===== config.mk =====
export PLATFORM = asap7
export DESIGN_NAME = mem_wb_elastic_stage_flat
export DESIGN_NICKNAME = d
export VERILOG_FILES = /design/src/rtl/mem_wb_elastic_stage_if.sv /design/src/rtl/mem_wb_elastic_stage.sv /design/src/flat_wrapper.sv
export SDC_FILE = /design/constraint.sdc
export NUM_CORES = 1
export LEC_CHECK = 0
export ABC_AREA = 1
export BUFFER_PORTS_ARGS = -buffer_cell BUFx2_ASAP7_75t_R
export CAP_MARGIN = 5
export CORE_ASPECT_RATIO = 0.6
export CORE_UTILIZATION = 53
export CORNER = WC
export CTS_CLUSTER_DIAMETER = 10
export DETAILED_ROUTE_END_ITERATION = 6
export PLACE_DENSITY = 0.79
export SLEW_MARGIN = 20
export SYNTH_ARGS = -nofsm -noshare
export SYNTH_HDL_FRONTEND = slang
export SYNTH_SLANG_ARGS = --single-unit

===== constraint.sdc =====
# times in ps, capacitances in fF
create_clock -name clk -period 1105 [get_ports clk]
set_input_delay 110.5 -clock clk [delete_from_list [all_inputs] [get_ports clk]]
set_output_delay 110.5 -clock clk [all_outputs]
set_load 2 [all_outputs]

===== src/rtl/mem_wb_elastic_stage_if.sv =====
// mem_wb_elastic_stage_if: valid/ready MEM->WB entry channel carrying result, read data, rd and wb control
interface mem_wb_elastic_stage_if #(
    parameter int DATA_W = 32,
    parameter int REG_W  = 5,
    parameter int WB_W   = 2
);
    logic              valid;
    logic              ready;
    logic [DATA_W-1:0] result;
    logic [DATA_W-1:0] rdata;
    logic [REG_W-1:0]  rd;
    logic [WB_W-1:0]   wb;
    modport master (output valid, result, rdata, rd, wb, input ready);
    modport slave  (input valid, result, rdata, rd, wb, output ready);
endinterface


===== src/rtl/mem_wb_elastic_stage.sv =====
// mem_wb_elastic_stage: elastic MEM->WB stage with 2-entry skid buffer, flush and saturating stall counter
module mem_wb_elastic_stage #(
    parameter int DATA_W = 32,
    parameter int REG_W  = 5,
    parameter int WB_W   = 2,
    parameter int CNT_W  = 16
) (
    input  logic               clk,
    input  logic               rst,
    input  logic               i_flush,
    mem_wb_elastic_stage_if.slave  i_up,
    mem_wb_elastic_stage_if.master o_dn,
    output logic [1:0]         o_occupancy,
    output logic [CNT_W-1:0]   o_stall_cnt
);
    localparam int PW = 2 * DATA_W + REG_W + WB_W;
    typedef enum logic [1:0] {EMPTY = 2'd0, ONE = 2'd1, TWO = 2'd2} state_t;
    state_t           r_state, w_next;
    logic [PW-1:0]    r_head, r_skid, w_head_nx, w_skid_nx, w_in;
    logic             r_in_ready;
    logic [CNT_W-1:0] r_stall;
    logic             w_acc, w_pop;
    assign w_in  = {i_up.result, i_up.rdata, i_up.rd, i_up.wb};
    assign w_acc = i_up.valid & r_in_ready;
    assign w_pop = (r_state != EMPTY) & o_dn.ready;
    always_comb begin
        w_next    = r_state;
        w_head_nx = r_head;
        w_skid_nx = r_skid;
        case (r_state)
            EMPTY: if (w_acc) begin
                w_next    = ONE;
                w_head_nx = w_in;
            end
            ONE: if (w_acc && w_pop) begin
                w_head_nx = w_in;
            end else if (w_acc) begin
                w_next    = TWO;
                w_skid_nx = w_in;
            end else if (w_pop) begin
                w_next    = EMPTY;
                w_head_nx = '0;
            end
            TWO: if (w_pop) begin
                w_next    = ONE;
                w_head_nx = r_skid;
                w_skid_nx = '0;
            end
            default: w_next = EMPTY;
        endcase
        if (i_flush) begin
            w_next    = EMPTY;
            w_head_nx = '0;
            w_skid_nx = '0;
        end
    end
    always_ff @(posedge clk or posedge rst) begin
        if (rst) begin
            r_state    <= EMPTY;
            r_head     <= '0;
            r_skid     <= '0;
            r_in_ready <= 1'b1;
        end else begin
            r_state    <= w_next;
            r_head     <= w_head_nx;
            r_skid     <= w_skid_nx;
            r_in_ready <= (w_next != TWO);
        end
    end
    // counts every held-back cycle regardless of flush, saturating at all-ones
    always_ff @(posedge clk or posedge rst) begin
        if (rst)
            r_stall <= '0;
        else if ((r_state != EMPTY) && !o_dn.ready && (r_stall != {CNT_W{1'b1}}))
            r_stall <= r_stall + 1'b1;
    end
    assign i_up.ready  = r_in_ready;
    assign o_dn.valid  = (r_state != EMPTY);
    assign {o_dn.result, o_dn.rdata, o_dn.rd, o_dn.wb} = r_head;
    assign o_occupancy = r_state;
    assign o_stall_cnt = r_stall;
endmodule


===== src/flat_wrapper.sv =====
// flat-port wrapper written by rule: the top's interface ports become plain ports
module mem_wb_elastic_stage_flat 
#(
    parameter int DATA_W = 32,
    parameter int REG_W  = 5,
    parameter int WB_W   = 2,
    parameter int CNT_W  = 16
)
  (clk, rst, i_flush, o_occupancy, o_stall_cnt, i_up_valid, i_up_result, i_up_rdata, i_up_rd, i_up_wb, i_up_ready, o_dn_valid, o_dn_result, o_dn_rdata, o_dn_rd, o_dn_wb, o_dn_ready);
  mem_wb_elastic_stage_if #(.DATA_W(DATA_W), .REG_W(REG_W), .WB_W(WB_W)) i_up_i ();
  mem_wb_elastic_stage_if #(.DATA_W(DATA_W), .REG_W(REG_W), .WB_W(WB_W)) o_dn_i ();
  input  logic clk;
  input  logic rst;
  input  logic i_flush;
  output logic [1:0] o_occupancy;
  output logic [CNT_W-1:0] o_stall_cnt;
  input wire logic [$bits(i_up_i.valid)-1:0] i_up_valid;
  input wire logic [$bits(i_up_i.result)-1:0] i_up_result;
  input wire logic [$bits(i_up_i.rdata)-1:0] i_up_rdata;
  input wire logic [$bits(i_up_i.rd)-1:0] i_up_rd;
  input wire logic [$bits(i_up_i.wb)-1:0] i_up_wb;
  output wire logic [$bits(i_up_i.ready)-1:0] i_up_ready;
  output wire logic [$bits(o_dn_i.valid)-1:0] o_dn_valid;
  output wire logic [$bits(o_dn_i.result)-1:0] o_dn_result;
  output wire logic [$bits(o_dn_i.rdata)-1:0] o_dn_rdata;
  output wire logic [$bits(o_dn_i.rd)-1:0] o_dn_rd;
  output wire logic [$bits(o_dn_i.wb)-1:0] o_dn_wb;
  input wire logic [$bits(o_dn_i.ready)-1:0] o_dn_ready;
  assign i_up_i.valid = i_up_valid;
  assign i_up_i.result = i_up_result;
  assign i_up_i.rdata = i_up_rdata;
  assign i_up_i.rd = i_up_rd;
  assign i_up_i.wb = i_up_wb;
  assign i_up_ready = i_up_i.ready;
  assign o_dn_valid = o_dn_i.valid;
  assign o_dn_result = o_dn_i.result;
  assign o_dn_rdata = o_dn_i.rdata;
  assign o_dn_rd = o_dn_i.rd;
  assign o_dn_wb = o_dn_i.wb;
  assign o_dn_i.ready = o_dn_ready;
  mem_wb_elastic_stage #(.DATA_W(DATA_W), .REG_W(REG_W), .WB_W(WB_W), .CNT_W(CNT_W)) u_core (.clk(clk), .rst(rst), .i_flush(i_flush), .i_up(i_up_i), .o_dn(o_dn_i), .o_occupancy(o_occupancy), .o_stall_cnt(o_stall_cnt));
endmodule

==> impl_metrics.toml, run 1 <==
[yosys]
synth_cell_types = 22
syn_avg_cell_area_um2 = 0.138
ys_seq_elements = 161
yosys.area_share.simple_pct = 19.2
yosysWarnings = 1
ys_seq_area_share_pct = 43.5
synth-compound-area-share_pct = 25.6
synth_top_area_share_pct = 43.5
synth.area.top_cells = "DFFASRHQNx1 43%, OAI21x1 13%, AOI21x1 12%, AND2x2 8.7%, NAND2x1 6.6%"
synth_comb_area_leader = "compound AO/OA/AOI/OAI gates"
synthCells = 1017
synth_largest_area_cell = "DFFASRHQNx1"
synth-adder-area-share_pct = 0
synth.cell_area_um2 = 140
synth_xor_area_share_pct = 1.14

[setup_path]
required_ps = 1189
r2r-start = "u_core.o_occupancy[1]$_DFF_PP0_"
end_kind = "register"
critPathBufInv = 3
worstSetupPathType = "in2reg"
startpoint = "i_flush"
critPathArrivalTime_ps = 691
cpMaxStageDelayCell = "BUFx5"
cpMostUsedCell = "AOI21x1"
crit_path_max_fanout = 60
cpPeakStageDelay_ps = 148
crit_family = "buffers and inverters"
worstSetupStartpointType = "input pin"
worstPathCellList = "BUFx4 > INVx3 > OAI21x1 > NOR2x2 > BUFx5 > AOI21x1 > AOI21x1"

[floorplanning]
core_um2 = 260
die_x_um = 23.0
dieHeight_um = 14.6
num_rows = 46
start_util_pct = 54.0
io_pins = 167
die_area_um2 = 336

[final_layout]
final_cell_mix = "175 x BUFx2, 165 x INVx1, 161 x DFFASRHQNx1, 161 x TIEHIx1, 155 x OAI21x1"
final_area_um2 = 163
final_common_cell = "BUFx2"
syn_to_final_growth_pct = 16.2
insertedDiodeCount = 0
nets = 1390
instances_no_fill = 1418
drive_gt1_share_pct = 29.9
fillers = 1422

[drt]
routedWlPerCell_um = 1.94
drtAntennaViolNets = 0
viasPerCell = 6.72
dr_wl_m4_um = 269
first_pass_iters = 3
dr_total_vias = 9524
wl_m2_mm = 1.12
drt_iter0_markers = 186
routed_wl_mm = 2.75
drc = 0
m3_length_mm = 1.27

[job]
maxCapViolCount = 0

[pwr]
power.total_mw = 0.369
intPower_mw = 0.244
power_frac_comb_pct = 28.7
peakVddDrop_uv = 779
swShare_pct = 33.4
p_leak_nw = 1580
seq_power_share_pct = 37.5
clock_power_share_pct = 33.8
powerDensity_nw_per_um2 = 2260
power_switching_mw = 0.123

[global_route]
grt_pass1_wl_mm = 4.49
grt_use_m3_pct = 19.2
globalRoutem4Util_pct = 3.08
busiest_layer = "M2"
globalRoutem2Util_pct = 25.8
grt_overflow = 0
grt_max_degree = 72
grt_use_total_pct = 10.3
grt_pass1_vias = 8906

[outcome]
run_status = "finished, final reports clean"

[sta]
max_slew_margin_pct = 24.7
clock.fmax_mhz = 1650
worst_slew_pin_slew_ps = 241
setup_violations = 0
final-max-slew-violation-count = 0
setup_tns_ps = 0
setup_ws_ps = 498
final_hold_viol_count = 0
rsz0062_at_grt = "no"
clock_skew_ps = 7.26
fin_crit_ps = 607
period_share_pct = 54.9

[clock_tree]
numCtsBuffers = 17
root_buffer = "BUFx4"
htreeDepth = 4
cts_setup_buffers = 0
clk_latency_ps = 127
cts_resized = 0
hold_buffers = 0
clkTransAtPathRegs_ps = 24
clockBufferDepth = 2
cts.sinks = 161
tritoncts = "done"

[placement]
port_buffers = 166
dp_hpwl_mm = 1.87
dpl_cell_area_um2 = 156
place_ws_ps = 391
gp_congestion = 0.531
dp_cells = 1380

[min_path]
min_path_type = "in2async"
==> logic make-up after synthesis <==
family | after synthesis
AO/OA/AOI/OAI | 309
AND/OR/NAND/NOR | 295
XOR/XNOR | 10
buffers and inverters | 241
other | 1
flip-flops | 161
==> cells in the mapped netlist <==
cell	n
INVx1	166
DFFASRHQNx1	161
OAI21x1	155
AOI21x1	148
AND2x2	140
NAND2x1	106
BUFx2	33
NOR2x1	25
BUFx3	24
AND2x4	11
XOR2x2	10
BUFx12f	9
AND3x1	5
AO21x1	5
INVx2	5
NAND2x2	4
NOR2x2	3
BUFx6f	2
INVx4	2
NAND3x1	1
OA211x2	1
TIEHIx1	1
==> layer usage <==
metal	share of wire (%)	up-vias
M6	0	0
M3	46	579
M5	3.3	0
M2	41	5255
M4	9.8	122
M7	0	-
M1	-	3568
==> stage by stage <==
step	util, %	hold WS (ps)
2_1_floorplan	-	78.8
3_3_place_gp	60.1	80.6
3_5_place_dp	60.1	81.5
4_1_cts	62.2	30.9
5_1_grt	62.7	10.4
6_report	62.7	21.3
==> worst paths after layout <==
kind	to	slack, ps	cells after the start
max reg2reg	u_core.r_head[23]$_DFFE_PP0P_	508	8
max in group asynchronous	u_core.i_up.ready$_DFF_PP1_	874	4
max	u_core.r_head[23]$_DFFE_PP0P_	498	7
min in group clk	u_core.r_skid[8]$_DFFE_PP0P_	36	4
min reg2reg	u_core.r_skid[42]$_DFFE_PP0P_	81	1
min	u_core.r_skid[14]$_DFFE_PP0P_	21	3
==> final cells by class <==
class                   instances  area (um2)  share of cell area (%)
repair buffers                186        14.7                    9.02
flip-flops and latches        161        61.0                    37.4
well taps                      92        2.68                    1.64
inverters                     173        7.79                    4.77
clock inverters                 1      0.0729                  0.0447
clock buffers                  30        5.31                    3.25
tie cells                     161        7.04                    4.32
multi-input cells             614        64.5                    39.5
==> sequential cells by signal, summed over array words and instances (netlist names) <==
name and flops:
u_core.r_head 71, u_core.i_up.ready 1, u_core.r_skid 71, u_core.o_occupancy 2, u_core.o_stall_cnt 16
==> power groups by stage <==
stage / Sequential (mW) / Clock [mW] / Combinational, mW
6_report: 0.138 / 0.125 / 0.106
5_1_grt: 0.140 / 0.131 / 0.112
4_1_cts: 0.138 / 0.126 / 0.105
3_5_place_dp: 0.140 / 0 / 0.105
3_3_place_gp: 0.140 / 0 / 0.104
2_1_floorplan: 0.138 / 0 / 0.0867
==> worst reg2reg max path: stages, from the launching register on <==
cell	delay (ps)
DFFASRHQNx1	131
INVx4	31
NAND2x2	23
NAND2x2	24
NOR2x2	22
NOR2x2	91
BUFx5	157
AOI21x1	60
AOI21x1	25
Note: power is estimated with default switching activity, not from simulation.
==> run 2: changes to the inputs <==
- CORE_UTILIZATION: 53 -> 58
- PLACE_DENSITY: 0.79 -> 0.82
- clock period: 1105 -> 600 ps (I/O delays scaled with it)
==> run 2 against run 1 <==
  * Sequential share of layout area down 1.0 points
  * Worst hold slack worse by 23 ps
  * Power up 81%
  * Critical path depth down 1
  * Flip-flop and latch count unchanged
  * Sequential power up 85%
  * Worst setup slack worse by 380 ps
  * Global-route usage up 1.1 points
  * Non-clock buffer count up 73
  * First-iteration DRC count down 10%
  * Cell area up 2.8%
  * Critical endpoint is now u_core.r_skid[49]$_DFFE_PP0P_
  * Via count up 3.5%
  * The flow now finishes with violations (hold timing)
==> impl_metrics.toml, run 2 (synthesis results as in run 1) <==
[final_layout]
syn_to_final_growth_pct = 19.4
final_common_cell = "BUFx2"
fin_util_pct = 70.4
drive_gt1_share_pct = 33.6
ff_latch_area_um2 = 61.0
multi_input_area_um2 = 64.5
insertedDiodeCount = 0
nets = 1463
final_cell_mix = "244 x BUFx2, 165 x INVx1, 161 x DFFASRHQNx1, 161 x TIEHIx1, 155 x OAI21x1"
fillers = 1222

[clock_tree]
clockBufferDepth = 2
numCtsBuffers = 17
tritoncts = "done"
root_buffer = "BUFx4"
clk_latency_ps = 126
cts.sinks = 161
htreeDepth = 4
clkTransAtPathRegs_ps = 25
cts_setup_buffers = 0

[setup_path]
r2r-end = "u_core.r_skid[49]$_DFFE_PP0P_"
cpMaxStageDelayCell = "DFFASRHQNx1"
required_ps = 688
cpMostUsedCell = "OAI21x1"
crit_family = "simple AND/OR/NAND/NOR gates"
worstSetupPathType = "reg2reg"
cpPeakStageDelay_ps = 122
crit_path_max_fanout = 37
r2r-start = "u_core.o_occupancy[0]$_DFF_PP0_"
worstPathCellList = "INVx4 > AND3x1 > AND2x2 > BUFx6f > OAI21x1 > OAI21x1"
end_kind = "register"
critPathBufInv = 2
rr_worst_depth = 6
r2r_slack_ps = 119
critPathArrivalTime_ps = 569
worstSetupStartpointType = "register"

[pwr]
peakVddDrop_uv = 1630
intPower_mw = 0.429
p_leak_nw = 1640
clock_power_share_pct = 32.0
swShare_pct = 35.5
power_frac_comb_pct = 29.9
seq_power_share_pct = 38.2
powerDensity_nw_per_um2 = 3980
power_switching_mw = 0.237

[floorplanning]
core_um2 = 238
die_x_um = 22.1
dieHeight_um = 14.1
start_util_pct = 59.0
io_pins = 167
num_rows = 44
die_area_um2 = 310

[placement]
gp_congestion = 0.551
port_buffers = 166
dp_hpwl_mm = 1.95

[sta]
worst_slew_pin_slew_ps = 262
final_hold_viol_count = 2
fin_crit_ps = 481
setup_tns_ps = 0
max_slew_margin_pct = 18.2
clock_skew_ps = 8.48
setup_violations = 0
rsz0062_at_grt = "no"
final-max-slew-violation-count = 0
period_share_pct = 80.2
clock.fmax_mhz = 2080
timing.hold.ws_ps = -1.88

[drt]
drt_iter0_markers = 167
first_pass_iters = 4
routedWlPerCell_um = 1.88
drtAntennaViolNets = 0
routed_wl_mm = 2.80
dr_total_vias = 9859
viasPerCell = 6.63
drc = 0

[min_path]
min_path_type = "in2async"

[global_route]
grt_use_total_pct = 11.5
grt_pass1_vias = 9465
grt_max_degree = 87
grt_pass1_wl_mm = 4.63
grt_overflow = 0

[outcome]
run_status = "complete, but fails checks"
violations = "hold timing"

[job]
maxCapViolCount = 0
-- run 2: cell count changes in the layout (fill, tap and decap cells not counted), sizes merged --
| cell | delta |
|---|---|
| BUF | +65 |
| INV | +9 |
-- run 2: power by group through the flow --
| stage | logic, mW | registers (mW) | clock network (mW) |
|---|---|---|---|
| after floorplan | 0.159 | 0.253 | 0 |
| after global placement | 0.191 | 0.258 | 0 |
| after detailed placement | 0.194 | 0.259 | 0 |
| after CTS | 0.200 | 0.255 | 0.215 |
| after global routing | 0.211 | 0.257 | 0.223 |
| final | 0.199 | 0.255 | 0.213 |
-- run 2: final cells by class --
type	instances	area share [%]
Inverter	173	4.66
Tap cell	88	1.53
Timing Repair Buffer	259	11.8
Clock inverter	10	0.557
Multi-Input combinational cell	614	38.5
Sequential cell	161	36.4
Tie cell	161	4.20
Clock buffer	22	2.43
-- run 2: worst min-delay path, delay by kind of cell --
kind	cells	cell delay [ps]
buffers and inverters	3	115
-- run 2: metal layers --
metal  up-vias  global-route usage, %  wire length [um]
M7           -                      0                 0
M6           0                      0                 0
M5           0                   2.35                83
M4         117                   3.76               303
M3         600                   22.4              1350
M2        5427                   27.9              1060
M1        3715                      -                 -
-- run 2: worst max-delay path by stage --
stage                                           start                           endpoint  slack [ps]  depth (start not counted)
floorplan                                         rst        u_core.i_up.ready$_DFF_PP1_          50                          1
global placement      u_core.o_occupancy[0]$_DFF_PP0_      u_core.r_skid[53]$_DFFE_PP0P_         137                          6
detailed placement  u_core.o_stall_cnt[8]$_DFFE_PP0P_  u_core.o_stall_cnt[1]$_DFFE_PP0P_         127                          8
CTS                 u_core.o_stall_cnt[8]$_DFFE_PP0P_  u_core.o_stall_cnt[1]$_DFFE_PP0P_         123                          8
global route        u_core.o_stall_cnt[9]$_DFFE_PP0P_  u_core.o_stall_cnt[1]$_DFFE_PP0P_         104                          8
finish                u_core.o_occupancy[0]$_DFF_PP0_      u_core.r_skid[49]$_DFFE_PP0P_         119                          6
-- run 2: what timing repair did --
| action | 4_1_cts | 5_1_grt |
|---|---|---|
| endpoints found under the hold margin | 185 | 1 |
| hold buffers | 71 | 1 |
| endpoints found under the setup margin | 0 | 0 |
| resized for setup | 0 | 0 |
-- run 2: metrics by stage --
stage / power (mW) / cells / setup slack (ps) / cell area [um2] / hold WS [ps]
after floorplan: 0.412 / 1177 / 49.7 / 147 / 78.8
after global placement: 0.450 / 1384 / 137 / 157 / 80.9
after detailed placement: 0.452 / 1384 / 127 / 157 / 81.5
after CTS: 0.670 / 1487 / 123 / 168 / 0.199
after global routing: 0.691 / 1488 / 104 / 168 / 0.587
final: 0.668 / 1488 / 119 / 168 / -1.88
==> run 3: changes to the inputs <==
- CORE_UTILIZATION: 58 -> 53
- PLACE_DENSITY: 0.82 -> 0.79
- clock period: 600 -> 390 ps (I/O delays scaled with it)
==> run 3 against run 2 <==
  * The run ends with setup timing unresolved
  * Critical endpoint is now u_core.r_head[18]$_DFFE_PP0P_
  * Clock power grew 57%
  * Critical path type unchanged
  * Cell count grew 11%
  * Cell area grew 11%
  * Register-to-register slack lost 150 ps
  * Highest routed layer unchanged
  * Worst setup slack lost 150 ps
  * Global-route usage shrank 0.28 points
  * Critical path depth grew 3
  * Via count grew 8.4%
  * Flip-flop and latch count is the same
==> impl_metrics.toml, run 3 (synthesis results as in run 1) <==
[floorplanning]
io_pins = 167
num_rows = 46
die_x_um = 23.0
start_util_pct = 54.0
dieHeight_um = 14.6
die_area_um2 = 336
core_um2 = 260

[global_route]
grt_use_m3_pct = 21.6
grt_use_total_pct = 11.2
grt_pass1_vias = 10100
grt_pass1_wl_mm = 4.90
globalRoutem4Util_pct = 3.52
globalRoutem2Util_pct = 26.9
busiest_layer = "M2"
grt_overflow = 0
grt_max_degree = 49

[sta]
clock.fmax_mhz = 2390
period_share_pct = 107
max_slew_margin_pct = 18.3
timing.hold.ws_ps = 15.2
final_hold_viol_count = 0
rsz0062_at_grt = "yes"
clock_skew_ps = 8.59
worst_slew_pin_slew_ps = 261
setup_ws_ps = -29.2
fin_crit_ps = 419
setup_violations = 156
final-max-slew-violation-count = 0

[setup_path]
worstSetupPathType = "reg2reg"
cpPeakStageDelay_ps = 120
required_ps = 484
cpMaxStageDelayCell = "DFFASRHQNx1"
crit_path_max_fanout = 14
worstSetupStartpointType = "register"
end_kind = "register"
worstPathCellList = "INVx4 > NAND2x2 > NAND2x2 > NOR2x2 > NOR2x2 > BUFx12f > BUFx12f > AND2x2 > AOI21x1"
critPathArrivalTime_ps = 514

[pwr]
powerDensity_nw_per_um2 = 5890
p_leak_nw = 2080
peakVddDrop_uv = 2880
power.total_mw = 1.10

[drt]
drc = 0
first_pass_iters = 3
dr_total_vias = 10700
routed_wl_mm = 3.03
viasPerCell = 6.47
drtAntennaViolNets = 0
drt_iter0_markers = 215
routedWlPerCell_um = 1.84

[final_layout]
nets = 1621
insertedDiodeCount = 0
drive_gt1_share_pct = 40.9
final_common_cell = "BUFx2"
syn_to_final_growth_pct = 33.1
final_area_um2 = 187
final_cell_mix = "342 x BUFx2, 162 x INVx1, 161 x DFFASRHQNx1, 161 x TIEHIx1, 155 x OAI21x1"

[job]
maxCapViolCount = 0

[placement]
dpl_cell_area_um2 = 163
gp_congestion = 0.541
place_ws_ps = -25.1
dp_hpwl_mm = 2.06
port_buffers = 166

[clock_tree]
clockBufferDepth = 2
cts.sinks = 161
numCtsBuffers = 17
root_buffer = "BUFx4"
clkTransAtPathRegs_ps = 25
tritoncts = "done"
htreeDepth = 4
clk_latency_ps = 128

[outcome]
violations = "setup timing"
run_status = "complete, but fails checks"

[min_path]
min_path_type = "in2reg"
## run 3: changes by cell type in the layout (fill, tap and decap cells not counted), sizes merged
cell / before / now
INV: 183 / 184
BUF: 281 / 438
## run 3: final cells by class
type,instances,area [um2]
Fill cell,1267,73.4
Multi-Input combinational cell,614,66.3
Sequential cell,161,61.0
Timing Repair Buffer,417,36.8
Inverter,173,7.90
Tie cell,161,7.04
Clock buffer,21,4.13
Tap cell,92,2.68
Clock inverter,11,0.933
## run 3: power breakdown
part	total, mW	internal (mW)	switching (mW)
logic	0.381	0.180	0.200
clock network	0.335	0.182	0.152
registers	0.384	0.349	0.0349
## run 3: layer usage
metal  vias up  wire length, um
M1        4031                -
M2        5832             1140
M3         690             1450
M4         130              336
M5           0              105
M6           0                0
M7           -                0
## run 3: what timing repair did
item | in CTS | in global routing
pin swaps | 6 | 8
setup buffers | 9 | 9
setup endpoints to repair | 159 | 164
hold endpoints to repair | 197 | 1
resized for setup | 20 | 95
hold buffers | 147 | 1
gates cloned | 2 | 5
## run 3: per-stage QoR
step           util, %  TNS, ps  std cells
2_1_floorplan        -     -363       1177
5_1_grt           71.8    -4359       1650
4_1_cts           69.4    -2509       1635
3_5_place_dp      62.7    -2025       1445
3_3_place_gp      62.7     -655       1445
6_report          71.8    -2644       1650
## run 3: path summary, 6_finish.rpt
| kind | start | endpoint | slack [ps] | cells after the start |
|---|---|---|---|---|
| max | u_core.o_occupancy[0]$_DFF_PP0_ | u_core.r_head[18]$_DFFE_PP0P_ | -29 | 9 |
| min | o_dn_ready | u_core.o_occupancy[1]$_DFF_PP0_ | 15 | 4 |
| max reg2reg | u_core.o_occupancy[0]$_DFF_PP0_ | u_core.r_head[18]$_DFFE_PP0P_ | -29 | 9 |
| min reg2reg | u_core.r_skid[21]$_DFFE_PP0P_ | u_core.r_skid[21]$_DFFE_PP0P_ | 80 | 1 |
| max in group asynchronous | rst | u_core.r_head[22]$_DFFE_PP0P_ | 216 | 6 |
| min in group asynchronous | rst | u_core.o_stall_cnt[9]$_DFFE_PP0P_ | 20 | 5 |
## run 3: critical path, delay by kind of cell (launching register included)
family                 cells  cell delay (ps)
and+or+nand+nor            5              120
AOI/OAI and AO/OA          1               19
DFF                        1              120
buffers and inverters      3              109
